<file path="config.mk">
export PLATFORM = asap7
export DESIGN_NAME = pipe_hazard_ctrl_flat
export DESIGN_NICKNAME = d
export VERILOG_FILES = /design/src/rtl/pipe_ctrl_pkg.sv /design/src/rtl/pipe_hazard_ctrl_if.sv /design/src/rtl/pipe_sat_counter.sv /design/src/rtl/pipe_hazard_ctrl.sv /design/src/flat_wrapper.sv
export SDC_FILE = /design/constraint.sdc
export NUM_CORES = 1
export LEC_CHECK = 0
export ABC_AREA = 1
export BUFFER_PORTS_ARGS = -buffer_cell BUFx2_ASAP7_75t_R
export CAP_MARGIN = 15
export CORE_MARGIN = 0.75
export CORE_UTILIZATION = 38
export CORNER = WC
export DETAILED_ROUTE_END_ITERATION = 10
export PLACE_DENSITY = 0.78
export SYNTH_ARGS = -nofsm -noshare
export SYNTH_HDL_FRONTEND = slang
export SYNTH_HIERARCHICAL = 1
export SYNTH_MINIMUM_KEEP_SIZE = 0
export SYNTH_SLANG_ARGS = --single-unit
export TNS_END_PERCENT = 30
</file>
<file path="constraint.sdc">
# times in ps, capacitances in fF
create_clock -name clk -period 420 [get_ports clk]
set_input_delay 63 -clock clk [delete_from_list [all_inputs] [get_ports clk]]
set_output_delay 63 -clock clk [all_outputs]
set_load 3 [all_outputs]
</file>
<file path="src/rtl/pipe_ctrl_pkg.sv">
// Shared types and constants for the pipeline hazard controller:
// FSM state encoding, stage-register indices and default parameters.
package pipe_ctrl_pkg;

    typedef enum logic [1:0] {
        RUN     = 2'd0,
        MD_BUSY = 2'd1,
        HALT    = 2'd2
    } pipe_state_e;

    // Bit positions of the stage registers inside the en/clr vectors.
    localparam int unsigned STG_IF_ID  = 0;
    localparam int unsigned STG_ID_EX  = 1;
    localparam int unsigned STG_EX_MEM = 2;
    localparam int unsigned STG_MEM_WB = 3;
    localparam int unsigned NUM_STG    = 4;

    localparam int unsigned DEF_MD_LAT = 4;
    localparam int unsigned DEF_CNT_W  = 32;

    // Width needed to hold lat-1 (the first MD_BUSY count), never below 1 bit.
    function automatic int unsigned md_cnt_width(input int unsigned lat);
        return (lat > 2) ? $clog2(lat) : 1;
    endfunction

endpackage

</file>
<file path="src/rtl/pipe_hazard_ctrl_if.sv">
// Hazard requests from the pipeline and the stage enable/clear controls back to it.
// master: the hazard controller; slave: the pipeline datapath.
interface pipe_hazard_ctrl_if #(
    parameter int unsigned CNT_W = 32
);

    logic             load_use_hz;
    logic             branch_taken;
    logic             md_start;
    logic             syscall_wb;
    logic             resume;

    logic             pc_en;
    logic             if_id_en;
    logic             if_id_clr;
    logic             id_ex_en;
    logic             id_ex_clr;
    logic             ex_mem_en;
    logic             ex_mem_clr;
    logic             mem_wb_en;
    logic             mem_wb_clr;
    logic             halted;
    logic [CNT_W-1:0] stall_cycles;
    logic [CNT_W-1:0] flush_count;

    modport master (
        input  load_use_hz, branch_taken, md_start, syscall_wb, resume,
        output pc_en, if_id_en, if_id_clr, id_ex_en, id_ex_clr,
               ex_mem_en, ex_mem_clr, mem_wb_en, mem_wb_clr,
               halted, stall_cycles, flush_count
    );

    modport slave (
        output load_use_hz, branch_taken, md_start, syscall_wb, resume,
        input  pc_en, if_id_en, if_id_clr, id_ex_en, id_ex_clr,
               ex_mem_en, ex_mem_clr, mem_wb_en, mem_wb_clr,
               halted, stall_cycles, flush_count
    );

endinterface

</file>
<file path="src/rtl/pipe_sat_counter.sv">
// Saturating up-counter used for the pipeline performance counters.
module pipe_sat_counter #(
    parameter int unsigned CNT_W = 32
) (
    input  logic             clk,
    input  logic             rst_n,
    input  logic             inc,
    output logic [CNT_W-1:0] count
);

    logic [CNT_W-1:0] count_q;

    always_ff @(posedge clk or negedge rst_n) begin
        if (!rst_n) begin
            count_q <= '0;
        end else if (inc && (count_q != {CNT_W{1'b1}})) begin
            count_q <= count_q + 1'b1;
        end
    end

    assign count = count_q;

endmodule

</file>
<file path="src/rtl/pipe_hazard_ctrl.sv">
// Central stall/flush sequencer for the 5-stage pipeline (load-use, branch, mult/div, SYSCALL).
// Optional perf counters are built only when PIPE_PERF_CNT_EN is defined.
module pipe_hazard_ctrl
    import pipe_ctrl_pkg::*;
#(
    parameter int unsigned MD_LAT = DEF_MD_LAT,
    parameter int unsigned CNT_W  = DEF_CNT_W
) (
    input  logic                clk,
    input  logic                rst_n,
    pipe_hazard_ctrl_if.master  bus
);

    localparam int unsigned MD_CNT_W = md_cnt_width(MD_LAT);

    pipe_state_e         state_q, state_d;
    logic [MD_CNT_W-1:0] md_cnt_q, md_cnt_d;
    logic                md_done_q, md_done_d;

    logic [NUM_STG-1:0]  en;
    logic [NUM_STG-1:0]  clr;
    logic                pc_en;
    logic                halted;

    always_ff @(posedge clk or negedge rst_n) begin
        if (!rst_n) begin
            state_q   <= RUN;
            md_cnt_q  <= '0;
            md_done_q <= 1'b0;
        end else begin
            state_q   <= state_d;
            md_cnt_q  <= md_cnt_d;
            md_done_q <= md_done_d;
        end
    end

    always_comb begin
        state_d   = state_q;
        md_cnt_d  = md_cnt_q;
        md_done_d = md_done_q;
        unique case (state_q)
            RUN: begin
                if (bus.syscall_wb) begin
                    state_d = HALT;
                end else if (bus.md_start && !md_done_q) begin
                    if (MD_LAT > 1) begin
                        md_cnt_d = MD_CNT_W'(MD_LAT - 1);
                        state_d  = MD_BUSY;
                    end else begin
                        md_done_d = 1'b1;
                    end
                end
                // Once EX advances, the finished mult/div has left and the mask must drop.
                if (en[STG_EX_MEM]) begin
                    md_done_d = 1'b0;
                end
            end
            MD_BUSY: begin
                md_cnt_d = md_cnt_q - MD_CNT_W'(1);
                if (md_cnt_q == MD_CNT_W'(1)) begin
                    md_done_d = 1'b1;
                    state_d   = RUN;
                end
            end
            HALT: begin
                if (bus.resume) begin
                    state_d = RUN;
                end
            end
            default: state_d = RUN;
        endcase
    end

    always_comb begin
        en     = '0;
        clr    = '0;
        pc_en  = 1'b0;
        halted = 1'b0;
        if (!rst_n) begin
            clr = '1;
        end else begin
            unique case (state_q)
                RUN: begin
                    en    = '1;
                    pc_en = 1'b1;
                    if (bus.syscall_wb) begin
                        en    = '0;
                        pc_en = 1'b0;
                    end else if (bus.md_start && !md_done_q) begin
                        pc_en           = 1'b0;
                        en[STG_IF_ID]   = 1'b0;
                        en[STG_ID_EX]   = 1'b0;
                        en[STG_EX_MEM]  = 1'b0;
                        clr[STG_MEM_WB] = 1'b1;
                    end else if (bus.branch_taken) begin
                        clr[STG_IF_ID] = 1'b1;
                        clr[STG_ID_EX] = 1'b1;
                    end else if (bus.load_use_hz) begin
                        pc_en          = 1'b0;
                        en[STG_IF_ID]  = 1'b0;
                        clr[STG_ID_EX] = 1'b1;
                    end
                end
                MD_BUSY: begin
                    en[STG_MEM_WB]  = 1'b1;
                    clr[STG_MEM_WB] = 1'b1;
                end
                HALT: begin
                    halted = 1'b1;
                    // Retire the SYSCALL as a bubble so it cannot halt us again.
                    if (bus.resume) begin
                        en[STG_MEM_WB]  = 1'b1;
                        clr[STG_MEM_WB] = 1'b1;
                    end
                end
                default: ;
            endcase
        end
    end

    assign bus.pc_en      = pc_en;
    assign bus.if_id_en   = en[STG_IF_ID];
    assign bus.id_ex_en   = en[STG_ID_EX];
    assign bus.ex_mem_en  = en[STG_EX_MEM];
    assign bus.mem_wb_en  = en[STG_MEM_WB];
    assign bus.if_id_clr  = clr[STG_IF_ID];
    assign bus.id_ex_clr  = clr[STG_ID_EX];
    assign bus.ex_mem_clr = clr[STG_EX_MEM];
    assign bus.mem_wb_clr = clr[STG_MEM_WB];
    assign bus.halted     = halted;

`ifdef PIPE_PERF_CNT_EN
    logic stall_inc;
    logic flush_inc;

    assign stall_inc = rst_n && !pc_en && (state_q != HALT);
    // In RUN only the taken-branch case clears IF/ID.
    assign flush_inc = rst_n && (state_q == RUN) && clr[STG_IF_ID];

    pipe_sat_counter #(
        .CNT_W (CNT_W)
    ) u_stall_cnt (
        .clk   (clk),
        .rst_n (rst_n),
        .inc   (stall_inc),
        .count (bus.stall_cycles)
    );

    pipe_sat_counter #(
        .CNT_W (CNT_W)
    ) u_flush_cnt (
        .clk   (clk),
        .rst_n (rst_n),
        .inc   (flush_inc),
        .count (bus.flush_count)
    );
`else
    assign bus.stall_cycles = {CNT_W{1'b0}};
    assign bus.flush_count  = {CNT_W{1'b0}};
`endif

endmodule
</file>
<file path="src/flat_wrapper.sv">
// flat-port wrapper written by rule: the top's interface ports become plain ports
module pipe_hazard_ctrl_flat import pipe_ctrl_pkg::*;
#(
    parameter int unsigned MD_LAT = DEF_MD_LAT,
    parameter int unsigned CNT_W  = DEF_CNT_W
)
  (clk, rst_n, bus_load_use_hz, bus_branch_taken, bus_md_start, bus_syscall_wb, bus_resume, bus_pc_en, bus_if_id_en, bus_if_id_clr, bus_id_ex_en, bus_id_ex_clr, bus_ex_mem_en, bus_ex_mem_clr, bus_mem_wb_en, bus_mem_wb_clr, bus_halted, bus_stall_cycles, bus_flush_count);
  pipe_hazard_ctrl_if #(.CNT_W(CNT_W)) bus_i ();
  input  logic clk;
  input  logic rst_n;
  input wire logic [$bits(bus_i.load_use_hz)-1:0] bus_load_use_hz;
  input wire logic [$bits(bus_i.branch_taken)-1:0] bus_branch_taken;
  input wire logic [$bits(bus_i.md_start)-1:0] bus_md_start;
  input wire logic [$bits(bus_i.syscall_wb)-1:0] bus_syscall_wb;
  input wire logic [$bits(bus_i.resume)-1:0] bus_resume;
  output wire logic [$bits(bus_i.pc_en)-1:0] bus_pc_en;
  output wire logic [$bits(bus_i.if_id_en)-1:0] bus_if_id_en;
  output wire logic [$bits(bus_i.if_id_clr)-1:0] bus_if_id_clr;
  output wire logic [$bits(bus_i.id_ex_en)-1:0] bus_id_ex_en;
  output wire logic [$bits(bus_i.id_ex_clr)-1:0] bus_id_ex_clr;
  output wire logic [$bits(bus_i.ex_mem_en)-1:0] bus_ex_mem_en;
  output wire logic [$bits(bus_i.ex_mem_clr)-1:0] bus_ex_mem_clr;
  output wire logic [$bits(bus_i.mem_wb_en)-1:0] bus_mem_wb_en;
  output wire logic [$bits(bus_i.mem_wb_clr)-1:0] bus_mem_wb_clr;
  output wire logic [$bits(bus_i.halted)-1:0] bus_halted;
  output wire logic [$bits(bus_i.stall_cycles)-1:0] bus_stall_cycles;
  output wire logic [$bits(bus_i.flush_count)-1:0] bus_flush_count;
  assign bus_i.load_use_hz = bus_load_use_hz;
  assign bus_i.branch_taken = bus_branch_taken;
  assign bus_i.md_start = bus_md_start;
  assign bus_i.syscall_wb = bus_syscall_wb;
  assign bus_i.resume = bus_resume;
  assign bus_pc_en = bus_i.pc_en;
  assign bus_if_id_en = bus_i.if_id_en;
  assign bus_if_id_clr = bus_i.if_id_clr;
  assign bus_id_ex_en = bus_i.id_ex_en;
  assign bus_id_ex_clr = bus_i.id_ex_clr;
  assign bus_ex_mem_en = bus_i.ex_mem_en;
  assign bus_ex_mem_clr = bus_i.ex_mem_clr;
  assign bus_mem_wb_en = bus_i.mem_wb_en;
  assign bus_mem_wb_clr = bus_i.mem_wb_clr;
  assign bus_halted = bus_i.halted;
  assign bus_stall_cycles = bus_i.stall_cycles;
  assign bus_flush_count = bus_i.flush_count;
  pipe_hazard_ctrl #(.MD_LAT(MD_LAT), .CNT_W(CNT_W)) u_core (.clk(clk), .rst_n(rst_n), .bus(bus_i));
endmodule
</file>
==> flow_summary.json, run 1 <==
{
  "drv_cap": 0,
  "finalMaxSlewViolations": 0,
  "grt_pass1_vias": 704,
  "worstSetupStartpointType": "flop",
  "critPathMaxFanout": 3,
  "synth_area_um2": 10.82,
  "drive_above_1_share_pct": 28.47,
  "ys.warnings.count": 33,
  "min_path_type": "input pin to asynchronous set/reset pin",
  "timing.hold.ws_ps": 11.88,
  "tns_ps": 0,
  "syn_avg_cell_area_um2": 0.09573,
  "synth-seq-cells": 5,
  "synthDistinctLibCells": 19,
  "wl_per_cell_um": 0.9714,
  "insertion_delay_ps": 52,
  "clockBufferDepth": 2,
  "cts-root-buf": "BUFx2",
  "p_leak_nw": 91.57,
  "start_util_pct": 39.85,
  "drtIter0Drc": 1,
  "die_w_um": 6.835,
  "overflow": 0,
  "arrival_ps": 333,
  "utilization_pct": 43.72,
  "ir_drop_mv": 3.073,
  "htree_levels": 1,
  "fin_crit_sh_pct": 94.28,
  "clk_pin_slew_ps": 20,
  "slew_headroom_pct": 76.62,
  "critical_path_class": "flop to output port",
  "min_period_ps": 396.0,
  "wirelength_um": 170,
  "port_buffers": 16,
  "p_per_area_nw_per_um2": 7947,
  "dp_hpwl_um": 157.7,
  "gp_congestion": 0.4733,
  "antenna_cells": 0,
  "postCtsHoldBufs": 0,
  "dieArea_um2": 46.72,
  "crit_start": "u_core/state_q[1]",
  "finClkSkew_ps": 3.565,
  "num_vias": 702,
  "synth_cells": 113,
  "power_uw": 94.31,
  "num_io_pins": 81,
  "cp-end-kind": "output port",
  "status": "finished clean",
  "ant_nets": 0,
  "worst_slew_pin_slew_ps": 74.82,
  "required_ps": 357,
  "drc": 0,
  "viasPerCell": 4.011,
  "timing.fmax_ghz": 2.526,
  "rsz0062_at_grt": "no",
  "grt_max_degree": 10,
  "coreArea_um2": 27.15,
  "first_pass_iters": 2,
  "post_cts_resized": 0,
  "nets": 145,
  "cts.sinks": 5,
  "chipHeight_um": 6.835,
  "track_usage_pct": 4.157,
  "grt_pass1_wl_um": 232,
  "cts_tree": "built",
  "ys_seq_area_share_pct": 17.52,
  "hold_violations": 0,
  "cts_buffers": 3,
  "setup_violations": 0,
  "worstReg2RegStart": "u_core/state_q[1]",
  "syn2layout_area_growth_pct": 9.707,
  "rows": 19
}
==> cells by family after synthesis <==
kind of cell	Yosys count	synth area share, %
AOI/OAI and AO/OA	11	11.46
DFF	5	17.52
buffers and inverters	76	49.87
and+or+nand+nor	19	20.35
other	2	0.8086
==> area by class of cell <==
| class | instances | area [um2] |
|---|---|---|
| Inverter | 10 | 0.5832 |
| Tie cell | 69 | 3.018 |
| Fill cell | 171 | 15.28 |
| Timing Repair Buffer | 19 | 1.531 |
| Tap cell | 38 | 1.108 |
| Multi-Input combinational cell | 30 | 3.441 |
| Clock buffer | 4 | 0.2916 |
| Sequential cell | 5 | 1.895 |
==> worst max-delay path: stages (launching register included) <==
cell and delay, ps:
DFFASRHQNx1 98, BUFx6f 41, NAND3x2 31, INVx1 25, NAND2x1 27, OAI21x1 18, BUFx2 41
==> where the power goes <==
| group | total [mW] | internal, mW | switching [mW] |
|---|---|---|---|
| Sequential | 0.0229 | 0.0182 | 0.00474 |
| Combinational | 0.0596 | 0.0215 | 0.0380 |
| Clock | 0.0118 | 0.00741 | 0.00438 |
| Total | 0.0943 | 0.0471 | 0.0471 |
==> synthesized netlist by cell type <==
cell / count / area, um2
NOR2x1: 5 / 0.4374
INVx4: 1 / 0.08748
NAND3x2: 1 / 0.2916
AOI21x1: 2 / 0.2333
BUFx2: 66 / 4.811
TIELOx1: 1 / 0.04374
TIEHIx1: 1 / 0.04374
OR3x1: 1 / 0.08748
NAND2x1: 6 / 0.5249
OAI21x1: 6 / 0.6998
INVx2: 3 / 0.1750
OA21x2: 3 / 0.3062
NOR3x2: 1 / 0.2916
INVx3: 2 / 0.1458
DFFASRHQNx1: 5 / 1.895
AND2x2: 2 / 0.1750
OR3x2: 1 / 0.1021
INVx1: 4 / 0.1750
NAND2x2: 2 / 0.2916
==> metrics by stage <==
stage          worst slack, ps  instance area (um2)  instances
3_5_place_dp             57.50                11.21        168
3_3_place_gp             62.26                11.21        168
2_1_floorplan            53.32                13.75        180
5_1_grt                  8.932                11.87        175
4_1_cts                  8.980                11.72        174
6_report                 24.04                11.87        175
==> layout by cell type (no fill, tap or decap), drive strengths merged <==
master and count:
AOI21 2, INV 10, OA21 3, BUF 23, NAND2 8, TIEHI 5, NOR2 5, NAND3 1
OR3 2, OAI21 6, DFFASRHQN 5, NOR3 1, TIELO 64, AND2 2
==> sequential cells by signal (all words and copies together), names as in the netlist <==
signal and count:
u_core/md_done_q 1, u_core/state_q 2, u_core/md_cnt_q 2
==> path summary, 6_finish.rpt <==
kind / slack (ps) / cells past startpoint / to
worst min-delay path: 12 / 1 / u_core/md_done_q
worst max register to register: 151 / 5 / u_core/md_cnt_q[1]
worst max-delay path: 24 / 6 / bus_if_id_clr
max in group asynchronous: 385 / 1 / u_core/state_q[1]
min in group clk: 26 / 2 / u_core/state_q[1]
worst min register to register: 86 / 1 / u_core/md_cnt_q[1]
==> per-layer routing <==
metal | wire length [um] | vias to the layer above | GRT usage, %
M4 | 31 | 48 | 3.554
M7 | 0 | - | 0
M1 | - | 252 | -
M5 | 27 | 0 | 4.175
M3 | 68 | 90 | 7.028
M6 | 0 | 0 | 0
M2 | 43 | 312 | 6.315
==> what timing repair did <==
item / CTS / global route
endpoints found under the setup margin: 1 / 4
setup buffers: 2 / 1
cloned: 0 / 0
pin swaps: 0 / 0
hold endpoints to repair: 0 / 0
No activity file was read; power rests on OpenSTA's default activity.
==> inputs of run 2 (changes only) <==
--- a/config.mk
+++ b/config.mk
@@ -5,13 +5,13 @@
 export SDC_FILE = /design/constraint.sdc
 export NUM_CORES = 1
 export LEC_CHECK = 0
-export ABC_AREA = 1
 export BUFFER_PORTS_ARGS = -buffer_cell BUFx2_ASAP7_75t_R
 export CAP_MARGIN = 15
 export CORE_MARGIN = 0.75
-export CORE_UTILIZATION = 38
+export CORE_UTILIZATION = 37
 export CORNER = WC
 export DETAILED_ROUTE_END_ITERATION = 10
+export MAX_ROUTING_LAYER = M5
 export PLACE_DENSITY = 0.78
 export SYNTH_ARGS = -nofsm -noshare
 export SYNTH_HDL_FRONTEND = slang
==> run 2 against run 1 <==
Against the previous run: via count shrank 3.6%; register-to-register slack worse by 25 ps; count of clock-buffer cells in the layout unchanged; area after synthesis fell by 7.3%; worst hold slack improved by 0.97 ps; clock skew decreased by 1.3 ps; maximum frequency is 2.4% lower; combinational power fell by 13%; cell count decreased by 4.0%; flip-flop and latch count unchanged; total power is 8.1% lower; die area down 3.7%; critical endpoint is now bus_if_id_en; largest power group unchanged.
==> flow_summary.json, run 2 <==
{
  "rows": 19,
  "worstReg2RegStart": "u_core/state_q[1]",
  "tns_ps": 0,
  "syn2layout_area_growth_pct": 6.832,
  "drc": 0,
  "syn_avg_cell_area_um2": 0.09203,
  "hold_violations": 0,
  "post-synth-top-area-cell": "BUFx2",
  "num_io_pins": 81,
  "setup_violations": 0,
  "async_flop_share_pct": 100.0,
  "timing.hold.ws_ps": 12.85,
  "dieArea_um2": 44.97,
  "critPathMaxFanout": 3,
  "die_w_um": 6.706,
  "grt_pass1_wl_um": 212,
  "min_period_ps": 405.8,
  "synth_top_area_share_pct": 49.42,
  "synth_cells": 109,
  "yosysMostFrequentCell": "BUFx2",
  "rsz0062_at_grt": "no",
  "timing.rr.end": "u_core/md_cnt_q[1]",
  "synth_ff_type": "DFFASRHQNx1",
  "htree_levels": 1,
  "finalMaxSlewViolations": 0,
  "drive_above_1_share_pct": 26.15,
  "worstSetupStartpointType": "flop",
  "status": "finished clean",
  "clk_pin_slew_ps": 17,
  "num_vias": 677,
  "overflow": 0,
  "drv_cap": 0,
  "coreArea_um2": 26.59,
  "viasPerCell": 4.030,
  "grt_pass1_vias": 623,
  "min_path_type": "input pin to asynchronous set/reset pin",
  "layout_common_cells": "TIELOx1, BUFx2, OA21x2",
  "synth_area_um2": 10.03,
  "grt_max_degree": 12,
  "cts_tree": "built",
  "wl_per_cell_um": 0.9345,
  "synthTopCellsByCount": "BUFx2, OA21x2, DFFASRHQNx1, INVx1, AO21x1",
  "finClkSkew_ps": 2.226,
  "final_common_cell": "TIELOx1",
  "antenna_cells": 0,
  "synthDistinctLibCells": 20,
  "dp_hpwl_um": 145.8,
  "cts.sinks": 5,
  "arrival_ps": 343,
  "start_util_pct": 37.72,
  "ant_nets": 0,
  "fin_crit_sh_pct": 96.62,
  "synth-seq-cells": 5,
  "track_usage_pct": 5.032,
  "wirelength_um": 157,
  "nets": 138,
  "wl_m4_um": 25,
  "first_pass_iters": 2,
  "cts_buffers": 3,
  "cp-endpoint": "bus_if_id_en",
  "slew_headroom_pct": 74.54,
  "regToRegSetupSlack_ps": 127,
  "insertion_delay_ps": 51,
  "p_leak_nw": 78.06,
  "chipHeight_um": 6.706,
  "cts-root-buf": "BUFx2",
  "clockBufferDepth": 2,
  "ys.warnings.count": 33,
  "ys_seq_area_share_pct": 18.90,
  "drtIter0Drc": 11,
  "ir_drop_mv": 2.977,
  "port_buffers": 16,
  "dr_wl_m3_um": 55,
  "biggestRegsByFlops": "u_core/md_cnt_q: 2 flops, u_core/state_q: 2 flops, u_core/md_done_q: 1 flops",
  "timing.fmax_ghz": 2.464,
  "wl_m2_um": 52,
  "crit_start": "u_core/md_done_q",
  "yosys-top-cells-area": "BUFx2, DFFASRHQNx1, OA21x2, AO21x1, NAND2x1",
  "r2r_cells": 4,
  "critical_path_class": "flop to output port",
  "gp_congestion": 0.4900,
  "topRoutingLayerUsed": "M5",
  "p_per_area_nw_per_um2": 8089,
  "required_ps": 357,
  "worst_slew_pin_slew_ps": 81.48,
  "cp-end-kind": "output port"
}
[run 2: what timing repair did]
item                                    CTS  global route
endpoints found under the setup margin    0             2
endpoints found under the hold margin     0             0
hold buffers                              0             0
setup buffers                             0             1
gates resized for setup                   0             0
[run 2: cell type report]
cell class	count	area [um2]
flip-flops and latches	5	1.895
clock buffers	4	0.2916
well taps	38	1.108
multi-input cells	28	2.814
tie cells	69	3.018
repair buffers	18	1.312
fillers	157	15.88
inverters	6	0.2770
[run 2: kinds of logic (layout without fill, tap and decap cells)]
kind of cell,Yosys count,count (layout),synth area share [%]
simple gates,14,14,13.81
compound gates,14,14,14.24
buf+inv,74,28,52.18
flops,5,5,18.90
other cells,2,69,0.8721
[run 2: worst min-delay path by stage]
stage                                     to  slack [ps]  cells after the start
after global placement    u_core/md_cnt_q[0]          69                      1
after detailed placement  u_core/md_cnt_q[0]          70                      1
after CTS                 u_core/md_cnt_q[0]          13                      1
after floorplan           u_core/md_cnt_q[0]          35                      0
final                     u_core/md_cnt_q[0]          13                      1
after global routing      u_core/md_cnt_q[0]          11                      1
[run 2: worst max-delay path: stages, from the launching register on]
cell,delay [ps]
DFFASRHQNx1,109
NAND2x2,26
AND4x2,57
AND2x4,32
OA21x2,33
BUFx2,35
[run 2: metrics by stage]
stage / std cells / worst slack, ps / util (%) / area, um2 / power (mW)
after floorplan: 176 / 45.75 / - / 12.96 / 0.07594
after global placement: 163 / 64.09 / 38.93 / 10.35 / 0.07452
after detailed placement: 163 / 61.86 / 38.93 / 10.35 / 0.07479
after CTS: 167 / 3.341 / 40.02 / 10.64 / 0.08636
after global routing: 168 / 4.052 / 40.30 / 10.72 / 0.09058
final: 168 / 14.19 / 40.30 / 10.72 / 0.08668
[run 2: per-layer routing]
metal | global-route usage [%] | up-vias
M7 | - | -
M6 | - | 0
M5 | 4.970 | 0
M4 | 1.761 | 40
M3 | 5.689 | 88
M2 | 7.276 | 302
M1 | - | 247
[run 2: power by group]
part,switching (mW),internal [mW],leakage (nW)
Clock,0.00408,0.00740,3.77
Combinational,0.0313,0.0202,62.2
Sequential,0.00517,0.0184,12.1
Total,0.0406,0.0460,78.1
